File: src/rtl/fetch_queue.sv
// Prefetch FIFO of {pc, instr} pairs between instruction memory and decode.
// Optional same-cycle bypass when empty: define FETCH_QUEUE_BYPASS_EN.
module fetch_queue #(
    parameter int unsigned DEPTH = 4,
    parameter int unsigned XLEN  = 32
) (
    input  logic                       clk,
    input  logic                       rst_n,
    input  logic                       flush,
    input  logic                       in_valid,
    output logic                       in_ready,
    input  logic [XLEN-1:0]            in_pc,
    input  logic [XLEN-1:0]            in_instr,
    output logic                       out_valid,
    input  logic                       out_ready,
    output logic [XLEN-1:0]            out_pc,
    output logic [XLEN-1:0]            out_instr,
    output logic [$clog2(DEPTH+1)-1:0] count
);

    localparam int unsigned PTR_W = $clog2(DEPTH);
    localparam int unsigned CNT_W = $clog2(DEPTH + 1);

    logic [PTR_W-1:0] rd_ptr_q, rd_ptr_d;
    logic [PTR_W-1:0] wr_ptr_q, wr_ptr_d;
    logic [CNT_W-1:0] count_q, count_d;
    logic [XLEN-1:0]  pc_mem_q    [DEPTH];
    logic [XLEN-1:0]  instr_mem_q [DEPTH];

    logic full_c, empty_c, byp_c, push_c, pop_c, wr_en_c, rd_en_c;

    // Handshake, bypass and storage-enable decode
    always_comb begin
        full_c  = (count_q == CNT_W'(DEPTH));
        empty_c = (count_q == '0);
        in_ready = rst_n && !full_c;
`ifdef FETCH_QUEUE_BYPASS_EN
        byp_c = rst_n && empty_c && in_valid && !flush;
`else
        byp_c = 1'b0;
`endif
        out_valid = rst_n && !flush && (!empty_c || byp_c);
        push_c    = in_valid && in_ready && !flush;
        pop_c     = out_valid && out_ready;
        // A bypassed entry consumed the same cycle never touches storage
        wr_en_c   = push_c && !(byp_c && out_ready);
        rd_en_c   = pop_c && !byp_c;

        out_pc    = '0;
        out_instr = '0;
        if (out_valid) begin
            if (byp_c) begin
                out_pc    = in_pc;
                out_instr = in_instr;
            end else begin
                out_pc    = pc_mem_q[rd_ptr_q];
                out_instr = instr_mem_q[rd_ptr_q];
            end
        end
        count = count_q;
    end

    // Next-state for pointers and occupancy
    always_comb begin
        rd_ptr_d = rd_ptr_q;
        wr_ptr_d = wr_ptr_q;
        count_d  = count_q;
        if (flush) begin
            rd_ptr_d = '0;
            wr_ptr_d = '0;
            count_d  = '0;
        end else begin
            if (wr_en_c) wr_ptr_d = wr_ptr_q + PTR_W'(1);
            if (rd_en_c) rd_ptr_d = rd_ptr_q + PTR_W'(1);
            if (wr_en_c && !rd_en_c)      count_d = count_q + CNT_W'(1);
            else if (rd_en_c && !wr_en_c) count_d = count_q - CNT_W'(1);
        end
    end

    always_ff @(posedge clk) begin
        if (!rst_n) begin
            rd_ptr_q <= '0;
            wr_ptr_q <= '0;
            count_q  <= '0;
        end else begin
            rd_ptr_q <= rd_ptr_d;
            wr_ptr_q <= wr_ptr_d;
            count_q  <= count_d;
        end
    end

    // Storage has no reset; occupancy alone qualifies its contents
    always_ff @(posedge clk) begin
        if (wr_en_c) begin
            pc_mem_q[wr_ptr_q]    <= in_pc;
            instr_mem_q[wr_ptr_q] <= in_instr;
        end
    end

endmodule
File: config.mk
export PLATFORM = ihp-sg13g2
export DESIGN_NAME = fetch_queue
export DESIGN_NICKNAME = d
export VERILOG_FILES = /design/src/rtl/fetch_queue.sv
export SDC_FILE = /design/constraint.sdc
export NUM_CORES = 1
export LEC_CHECK = 0
export ABC_CLOCK_PERIOD_IN_PS = 1300
export BUFFER_PORTS_ARGS = -buffer_cell sg13g2_buf_4
export CELL_PAD_IN_SITES_DETAIL_PLACEMENT = 0
export CELL_PAD_IN_SITES_GLOBAL_PLACEMENT = 1
export CORE_MARGIN = 22
export CORE_UTILIZATION = 30
export CTS_BUF_LIST = sg13g2_buf_8
export CTS_CLUSTER_DIAMETER = 80
export DETAILED_ROUTE_END_ITERATION = 16
export PLACE_DENSITY_LB_ADDON = 0.1
export SETUP_SLACK_MARGIN = 0.2
export SLEW_MARGIN = 30
export SYNTH_ARGS = -nofsm -noshare
export SYNTH_HDL_FRONTEND = slang
export SYNTH_SLANG_ARGS = --single-unit
File: constraint.sdc
create_clock -name clk -period 1.3 [get_ports clk]
set_input_delay 0.13 -clock clk [delete_from_list [all_inputs] [get_ports clk]]
set_output_delay 0.13 -clock clk [all_outputs]
set_load 0.1 [all_outputs]
==> impl_metrics.env, run 1 <==
export IMPL_worstHoldEndpoint="pc_mem_q[1][11]$_DFFE_PP_"
export IMPL_rows=72
export IMPL_grt_max_degree=9
export IMPL_worst_ir_drop_vdd_uv=6741
export IMPL_cp_required_ns=1.17
export IMPL_drive_above_1_share_pct=28.97
export IMPL_fmax_mhz=698.2
export IMPL_drtIter0Drc=158
export IMPL_dp_cells=1204
export IMPL_setup_slack_ns=-0.1323
export IMPL_ys_warn_count=1
export IMPL_maxCapViolations=0
export IMPL_wl_metal2_um=21670
export IMPL_hold_violations=0
export IMPL_layoutNonFillerInstCount=1315
export IMPL_num_tap_cells=0
export IMPL_multi_input_area_mm2=0.008274
export IMPL_worstReg2RegEnd="pc_mem_q[1][17]$_DFFE_PP_"
export IMPL_min_period_over_period_pct=110.2
export IMPL_reg2regPathDepth=7
export IMPL_setup_viol=64
export IMPL_synthCells=754
export IMPL_die_w_um=319.0
export IMPL_wl_per_cell_um=32.21
export IMPL_status="finished, violations left"
export IMPL_cp_max_fo=7
export IMPL_tritoncts="built"
export IMPL_clock_path_buffers=3
export IMPL_worstMarginPinSlew_ns=0.1684
export IMPL_slew_violations=0
export IMPL_hold_path_startpoint="in_pc[11]"
export IMPL_final_core_util_pct=42.41
export IMPL_violations="setup timing"
export IMPL_period_needed_ns=1.432
export IMPL_cts_made_buffers=45
export IMPL_arrival_ns=1.30
export IMPL_drv_fanout=0
export IMPL_root_buffer="buf_8"
export IMPL_nets=1374
export IMPL_rsz0062_at_grt="yes"
export IMPL_n_fill_cell=4279
export IMPL_ys_ff_latch=265
export IMPL_cts_sinks=265
export IMPL_ys_types=27
export IMPL_dr_wl_metal4_um=7
export IMPL_gp_congestion=0.5110
export IMPL_reg2reg_from="count[0]$_SDFFE_PP0P_"
export IMPL_seqCellArea_mm2=0.01299
export IMPL_r2r_setup_slack_ns=0.07
export IMPL_grt_pass1_vias=8279
export IMPL_dominantRegCellSynth="dfrbpq_1"
export IMPL_power_density_mw_per_mm2=616.7
export IMPL_die_y_um=319.0
export IMPL_cts_htree_levels=3
export IMPL_syn_cell_area_mm2=0.02269
export IMPL_post_route_drc_count=0
export IMPL_grtUsageTotal_pct=5.476
export IMPL_initial_core_util_pct=30.37
export IMPL_dr_pass1_iters=4
export IMPL_slew_headroom_pct=93.28
export IMPL_clkLatencyLatePin_ns=0.29
export IMPL_routed_wl_um=42350
export IMPL_antenna_left=0
export IMPL_wl_metal3_um=20670
export IMPL_grt_antenna_before_repair=0
export IMPL_grt_pass1_wl_um=63400
export IMPL_syn_to_final_growth_pct=39.68
export IMPL_hp_class="input pin to register"
export IMPL_avgViaCountPerCell=5.336
export IMPL_min_path_cells=2
export IMPL_clk_pin_slew_worst_paths_ns=0.03
export IMPL_n_antenna_cell=0
export IMPL_io_pin_count=138
export IMPL_die_area_mm2=0.1018
export IMPL_p_leak_nw=3008
export IMPL_yosysSeqAreaShare_pct=57.21
export IMPL_core_area_mm2=0.07472
export IMPL_io_buffer_count=137
export IMPL_syn_mean_instance_area_um2=30.09
export IMPL_cp_end_kind="output port"
export IMPL_startpoint_type="register"
export IMPL_hpwlAfterDp_um=30990
export IMPL_via_count=7017
export IMPL_critical_path_class="register to output port"
export IMPL_skew_ns=0.01289
export IMPL_grt_ovfl_total=0
-- layer usage --
layer	vias up	part of all wire (%)	global-route usage, %
Metal5	-	0	0
Metal1	3900	-	-
Metal3	5	49	9.893
Metal4	0	0.017	0
Metal2	3112	51	12.20
-- synth_stat cells, drive strengths merged, types with 2 or more instances --
| master | instances | area [um2] |
|---|---|---|
| or3 | 2 | 29.03 |
| buf | 56 | 1544 |
| mux4 | 64 | 2439 |
| nor3 | 3 | 34.47 |
| o21ai | 9 | 81.65 |
| dfrbpq | 265 | 12980 |
| and2 | 68 | 616.9 |
| mux2 | 258 | 4681 |
| a21oi | 2 | 18.14 |
| nor2b | 2 | 18.14 |
| nand2 | 4 | 29.03 |
| xor2 | 3 | 43.55 |
| nor2 | 6 | 43.55 |
| nand2b | 4 | 41.73 |
| nand3b | 2 | 25.40 |
-- worst max-delay path: stages (launching register included) --
cell and delay [ns]:
dfrbpq_2 0.19, buf_8 0.07, or3_2 0.16, and2_2 0.14, buf_1 0.10, buf_8 0.08
buf_8 0.08, and2_2 0.09, buf_8 0.10
-- registers in the layout (all words and copies together), names as in the netlist, named ones only --
| name | count |
|---|---|
| count | 3 |
| wr_ptr_q | 2 |
| rd_ptr_q | 2 |
| instr_mem_q | 128 |
| pc_mem_q | 128 |
-- layout by cell type, fill, tap and decap left out, drive strengths merged --
cell,instances
buf,340
nor2b,2
dfrbpq,265
and2,68
tiehi,265
nand2,4
nand3b,2
nand3,1
nor2,6
o21ai,9
xor2,3
or3,2
inv,7
mux4,64
nor3,3
dlygate4sd3,7
nand2b,4
or4,1
and3,1
a21oi,2
a21o,1
mux2,258
-- power breakdown --
part / total, mW / switching (mW) / internal, mW
registers: 12.6 / 0.312 / 12.3
clock network: 5.18 / 2.26 / 2.92
logic: 1.75 / 0.609 / 1.14
total: 19.5 / 3.18 / 16.4
-- cell type report --
cell class	count	area share [%]
Sequential cell	265	40.99
Multi-Input combinational cell	431	26.10
Timing Repair Buffer	296	22.87
Tie cell	265	6.068
Clock buffer	51	3.796
Clock inverter	6	0.1546
Inverter	1	0.01717
-- worst max-delay path by stage --
stage                          startpoint  depth (start not counted)  slack [ns]                      endpoint
finish              count[0]$_SDFFE_PP0P_                          8       -0.13                 out_instr[22]
global route        count[0]$_SDFFE_PP0P_                          7       -0.24                  out_instr[0]
floorplan           count[0]$_SDFFE_PP0P_                          7       -0.03  instr_mem_q[0][10]$_DFFE_PP_
global placement                    rst_n                          8       -0.05     pc_mem_q[3][30]$_DFFE_PP_
detailed placement                  rst_n                          9       -0.37   instr_mem_q[2][1]$_DFFE_PP_
CTS                 count[0]$_SDFFE_PP0P_                          7       -0.18                  out_instr[0]
-- kinds of logic (layout without fill, tap and decap cells) --
logic type	after synthesis	count (layout)	share of synthesized area [%]
multiplexers	322	322	31.38
flip-flops	265	265	57.21
AND/OR/NAND/NOR	94	94	3.862
buffers and inverters	57	354	6.829
AO/OA/AOI/OAI	12	12	0.4958
XOR/XNOR	3	3	0.1919
other	1	265	0.03198
-- repair_timing --
action	CTS	global route
setup buffers	32	15
pin swaps	8	6
hold buffers	0	7
gates resized for setup	208	26
endpoints found under the hold margin	0	7
setup endpoints to repair	316	325
-- metrics by stage --
stage / power, mW / instance area [um2] / hold WS (ns) / TNS, ns / setup WS, ns
after detailed placement: 14.34 / 26860 / 0.3093 / -5.582 / -0.3749
after global placement: 14.35 / 26850 / 0.3081 / -1.833 / -0.05174
after floorplan: 13.84 / 24990 / 0.2591 / -1.871 / -0.03118
after global routing: 20.22 / 31690 / 0.0001499 / -13.11 / -0.2385
final: 19.54 / 31690 / 0.04489 / -4.740 / -0.1323
after CTS: 19.68 / 31100 / 0.004997 / -9.158 / -0.1761
(Power assumes the default switching activity.)
==> run 2: changes to the inputs <==
--- a/config.mk
+++ b/config.mk
@@ -16,6 +16,7 @@
 export DETAILED_ROUTE_END_ITERATION = 16
 export PLACE_DENSITY_LB_ADDON = 0.1
 export SETUP_SLACK_MARGIN = 0.2
+export SKIP_LAST_GASP = 1
 export SLEW_MARGIN = 30
 export SYNTH_ARGS = -nofsm -noshare
 export SYNTH_HDL_FRONTEND = slang
==> impl_metrics.env, run 2 (same netlist as run 1, synthesis figures left out) <==
export IMPL_initial_core_util_pct=30.37
export IMPL_final_core_util_pct=42.17
export IMPL_worstReg2RegEnd="instr_mem_q[2][10]$_DFFE_PP_"
export IMPL_drtIter0Drc=153
export IMPL_final_common_cell="tiehi"
export IMPL_die_w_um=319.0
export IMPL_slew_violations=0
export IMPL_power_density_mw_per_mm2=619.9
export IMPL_startpoint_type="register"
export IMPL_min_period_over_period_pct=110.4
export IMPL_min_path_cells=2
export IMPL_via_count=7034
export IMPL_use_metal3_pct=9.886
export IMPL_setup_viol=65
export IMPL_crit_slowest_cell="dfrbpq_2"
export IMPL_violations="setup timing"
export IMPL_cp_required_ns=1.17
export IMPL_cp_startpoint="count[0]$_SDFFE_PP0P_"
export IMPL_hp_class="input pin to register"
export IMPL_rsz0062_at_grt="yes"
export IMPL_reg2regPathDepth=10
export IMPL_n_fill_cell=4303
export IMPL_crit_chain="buf_8, or3_2, and2_2, buf_1, buf_8, buf_8, and2_2, buf_8"
export IMPL_core_area_mm2=0.07472
export IMPL_avgViaCountPerCell=5.349
export IMPL_reg2reg_from="count[0]$_SDFFE_PP0P_"
export IMPL_grt_max_degree=9
export IMPL_io_buffer_count=137
export IMPL_die_y_um=319.0
export IMPL_cts_sinks=265
export IMPL_fin_setup_tns_ns=-4.912
export IMPL_critPathMaxStageDelay_ns=0.19
export IMPL_grt_pass1_wl_um=63350
export IMPL_r2r_setup_slack_ns=0.08
export IMPL_skew_ns=0.01327
export IMPL_cp_end_kind="output port"
export IMPL_period_needed_ns=1.435
export IMPL_wl_metal2_um=21610
export IMPL_wl_metal3_um=20810
export IMPL_antenna_left=0
export IMPL_cts_made_buffers=45
export IMPL_worst_ir_drop_vdd_uv=6743
export IMPL_post_route_drc_count=0
export IMPL_slew_headroom_pct=93.28
export IMPL_clkLatencyLatePin_ns=0.29
export IMPL_dr_pass1_iters=4
export IMPL_gp_congestion=0.5110
export IMPL_drive_above_1_share_pct=28.97
export IMPL_multi_input_area_mm2=0.008274
export IMPL_io_pin_count=138
export IMPL_critical_path_class="register to output port"
export IMPL_syn_to_final_growth_pct=38.87
export IMPL_p_leak_nw=3011
export IMPL_whs_ns=0.04537
export IMPL_grt_antenna_before_repair=0
export IMPL_use_metal2_pct=12.19
export IMPL_place_area_mm2=0.02686
export IMPL_grtUsageTotal_pct=5.472
export IMPL_setup_slack_ns=-0.1346
export IMPL_cts_htree_levels=3
export IMPL_critPathMostFrequentCell="buf_8"
export IMPL_die_area_mm2=0.1018
export IMPL_grt_pass1_vias=8281
export IMPL_hold_violations=0
export IMPL_dr_wl_metal4_um=34
export IMPL_seqCellArea_mm2=0.01299
export IMPL_clock_path_buffers=3
export IMPL_nets=1374
export IMPL_cp_max_fo=7
export IMPL_n_antenna_cell=0
export IMPL_metal4_usage_pct=0
export IMPL_worstMarginPinSlew_ns=0.1684
export IMPL_final_cell_mix="tiehi (265), dfrbpq_1 (260), mux2_1 (258)"
export IMPL_hold_path_startpoint="in_pc[5]"
export IMPL_maxCapViolations=0
export IMPL_busiest_layer="Metal2"
export IMPL_fmax_mhz=697.0
export IMPL_root_buffer="buf_8"
export IMPL_grt_ovfl_total=0
export IMPL_worstHoldEndpoint="pc_mem_q[3][5]$_DFFE_PP_"
export IMPL_wl_per_cell_um=32.28
export IMPL_routed_wl_um=42450
export IMPL_drv_fanout=0
export IMPL_arrival_ns=1.30
export IMPL_final_area_mm2=0.03151
export IMPL_status="finished, violations left"
export IMPL_rows=72
export IMPL_clk_pin_slew_worst_paths_ns=0.03
export IMPL_num_tap_cells=0
export IMPL_hpwlAfterDp_um=30990
export IMPL_tritoncts="built"
## run 2: how the worst max path moves through the flow
stage | end | slack, ns | cells past startpoint
finish | out_instr[22] | -0.13 | 8
detailed placement | instr_mem_q[2][1]$_DFFE_PP_ | -0.37 | 9
floorplan | instr_mem_q[0][10]$_DFFE_PP_ | -0.03 | 7
global route | out_instr[0] | -0.24 | 7
CTS | out_instr[0] | -0.18 | 7
global placement | pc_mem_q[3][30]$_DFFE_PP_ | -0.05 | 8
## run 2: per-layer routing
metal   vias up  share of wire, %
Metal4        0             0.080
Metal1     3898                 -
Metal3       14                49
Metal5        -                 0
Metal2     3122                51
## run 2: layout make-up
class / count / share of cell area [%]
clock inverter: 6 / 0.1555
inverter: 1 / 0.01727
tie: 265 / 6.104
multi-input combinational: 431 / 26.26
sequential: 265 / 41.23
timing repair buffer: 296 / 22.42
clock buffer: 51 / 3.818
## run 2: what timing repair did
action,4_1_cts,5_1_grt
setup endpoints to repair,316,325
setup buffers,32,15
gates resized for setup,192,33
hold buffers,0,7
pin swaps,8,6
hold endpoints to repair,0,7
## run 2: report_power, final
group	switching [mW]	total, mW	internal, mW
combinational	0.609	1.74	1.13
sequential	0.313	12.6	12.3
clock	2.25	5.17	2.92
total	3.18	19.5	16.4
## run 2: stage by stage
stage	cells	power (mW)	setup WS, ns
after floorplan	1018	13.84	-0.03118
after global placement	1202	14.35	-0.05174
after detailed placement	1204	14.34	-0.3749
after CTS	1293	19.68	-0.1761
after global routing	1315	20.22	-0.2385
final	1315	19.53	-0.1346
## run 2: critical path, delay by kind of cell (launching register included)
kind,cells,cell delay (ns)
AND/OR/NAND/NOR,3,0.39
buffers and inverters,5,0.43
flip-flops,1,0.19
==> run 3: changes to the inputs <==
--- a/config.mk
+++ b/config.mk
@@ -15,7 +15,7 @@
 export CTS_CLUSTER_DIAMETER = 80
 export DETAILED_ROUTE_END_ITERATION = 16
 export PLACE_DENSITY_LB_ADDON = 0.1
-export SETUP_SLACK_MARGIN = 0.2
+export SETUP_SLACK_MARGIN = 0.5
 export SKIP_LAST_GASP = 1
 export SLEW_MARGIN = 30
 export SYNTH_ARGS = -nofsm -noshare
==> impl_metrics.env, run 3 (same netlist as run 1, synthesis figures left out) <==
export IMPL_violations="setup timing"
export IMPL_cts_made_buffers=45
export IMPL_p_leak_nw=2996
export IMPL_grt_ovfl_total=0
export IMPL_hpwlAfterDp_um=30670
export IMPL_syn_to_final_growth_pct=41.61
export IMPL_critical_path_class="register to output port"
export IMPL_skew_ns=0.01058
export IMPL_die_area_mm2=0.1018
export IMPL_slew_violations=0
export IMPL_grtUsageTotal_pct=5.490
export IMPL_hp_class="input pin to register"
export IMPL_drive_above_1_share_pct=30.45
export IMPL_clock_path_buffers=3
export IMPL_via_count=7059
export IMPL_drv_fanout=0
export IMPL_rows=72
export IMPL_nets=1374
export IMPL_cts_sinks=265
export IMPL_slew_headroom_pct=91.24
export IMPL_post_route_drc_count=0
export IMPL_avgViaCountPerCell=5.360
export IMPL_routed_wl_um=42500
export IMPL_n_fill_cell=4255
export IMPL_die_w_um=319.0
export IMPL_rsz0062_at_grt="yes"
export IMPL_status="finished, violations left"
export IMPL_critPathMaxStageDelay_ns=0.28
export IMPL_power_density_mw_per_mm2=604.7
export IMPL_cts_htree_levels=3
export IMPL_clkLatencyLatePin_ns=0.29
export IMPL_grt_pass1_vias=8306
export IMPL_core_area_mm2=0.07472
export IMPL_whs_ns=0.04351
export IMPL_wl_metal2_um=22330
export IMPL_worst_ir_drop_vdd_uv=7574
export IMPL_initial_core_util_pct=30.37
export IMPL_root_buffer="buf_8"
export IMPL_highest_layer="Metal4"
export IMPL_fin_setup_tns_ns=-3.555
export IMPL_cp_required_ns=1.17
export IMPL_crit_slowest_cell="mux4_1"
export IMPL_tritoncts="built"
export IMPL_num_tap_cells=0
export IMPL_hold_violations=0
export IMPL_grt_antenna_before_repair=0
export IMPL_dr_pass1_iters=3
export IMPL_antenna_left=0
export IMPL_cp_max_fo=8
export IMPL_maxCapViolations=0
export IMPL_wl_metal3_um=20130
export IMPL_setup_slack_ns=-0.09368
export IMPL_dr_wl_metal4_um=42
export IMPL_final_cell_mix="tiehi (265), dfrbpq_1 (260), mux2_1 (258)"
export IMPL_period_needed_ns=1.394
export IMPL_setup_viol=64
export IMPL_die_y_um=319.0
export IMPL_arrival_ns=1.26
export IMPL_grt_pass1_wl_um=63980
export IMPL_wl_per_cell_um=32.27
export IMPL_min_period_over_period_pct=107.2
export IMPL_startpoint_type="register"
export IMPL_io_buffer_count=137
export IMPL_grt_max_degree=9
export IMPL_p_total_mw=19.43
export IMPL_gp_congestion=0.5066
export IMPL_io_pin_count=138
export IMPL_worstMarginPinSlew_ns=0.2197
export IMPL_drtIter0Drc=162
export IMPL_fmax_mhz=717.5
export IMPL_crit_chain="buf_16, buf_1, mux4_1, and2_2, buf_8"
export IMPL_n_antenna_cell=0
export IMPL_cp_end_kind="output port"
export IMPL_clk_pin_slew_worst_paths_ns=0.03
export IMPL_final_common_cell="tiehi"
[run 3: cell types whose count changed in the layout (fill, tap and decap cells not counted), sizes merged]
cell         before  now
buf             340  339
dlygate4sd3       7    6
inv               7   11
[run 3: path summary, 6_finish.rpt]
check                                  from                   endpoint  slack (ns)  cells past startpoint
setup reg to reg      count[2]$_SDFFE_PP0P_   pc_mem_q[2][8]$_DFFE_PP_        0.03                     10
setup / recovery                   register                 out_pc[31]       -0.09                      5
hold reg to reg   pc_mem_q[3][15]$_DFFE_PP_  pc_mem_q[3][15]$_DFFE_PP_        0.32                      1
hold / removal                    in_pc[10]  pc_mem_q[2][10]$_DFFE_PP_        0.04                      2
[run 3: where the power goes]
part | internal (mW) | switching, mW | total (mW)
clock network | 2.82 | 2.23 | 5.05
logic | 1.16 | 0.608 | 1.77
registers | 12.3 | 0.309 | 12.6
total | 16.3 | 3.14 | 19.4
[run 3: layout make-up]
cell class	instances	area (um2)	area share [%]
Clock buffer	49	1156	3.597
Clock inverter	10	74.39	0.2315
Inverter	1	10.89	0.03388
Multi-Input combinational cell	431	8288	25.79
Sequential cell	265	12990	40.43
Tie cell	265	1923	5.985
Timing Repair Buffer	296	7689	23.93
[run 3: timing repair]
action | CTS | global route
resized for setup | 244 | 54
pin swaps | 20 | 18
hold buffers | 0 | 6
hold endpoints to repair | 0 | 13
setup endpoints to repair | 334 | 334
setup buffers | 41 | 19
[run 3: metal layers]
metal | vias up | global-route usage, %
Metal1 | 3905 | -
Metal2 | 3142 | 12.59
Metal4 | 0 | 0
Metal5 | - | 0
Metal3 | 12 | 9.636
[run 3: critical path, delay by kind of cell, from the launching register on]
| family | cells | cell delay (ns) |
|---|---|---|
| mux | 1 | 0.28 |
| simple gates | 1 | 0.12 |
| flops | 1 | 0.26 |
| buf+inv | 3 | 0.31 |
[run 3: metrics by stage]
stage / cell area (um2) / setup slack [ns] / utilization (%) / std cells
6_report: 32130 / -0.09368 / 43.00 / 1317
2_1_floorplan: 25020 / -0.03103 / - / 1018
5_1_grt: 32130 / -0.2054 / 43.00 / 1317
4_1_cts: 31190 / -0.1547 / 41.74 / 1292
3_3_place_gp: 26650 / -0.04415 / 35.67 / 1191
3_5_place_dp: 26660 / -0.1475 / 35.68 / 1192
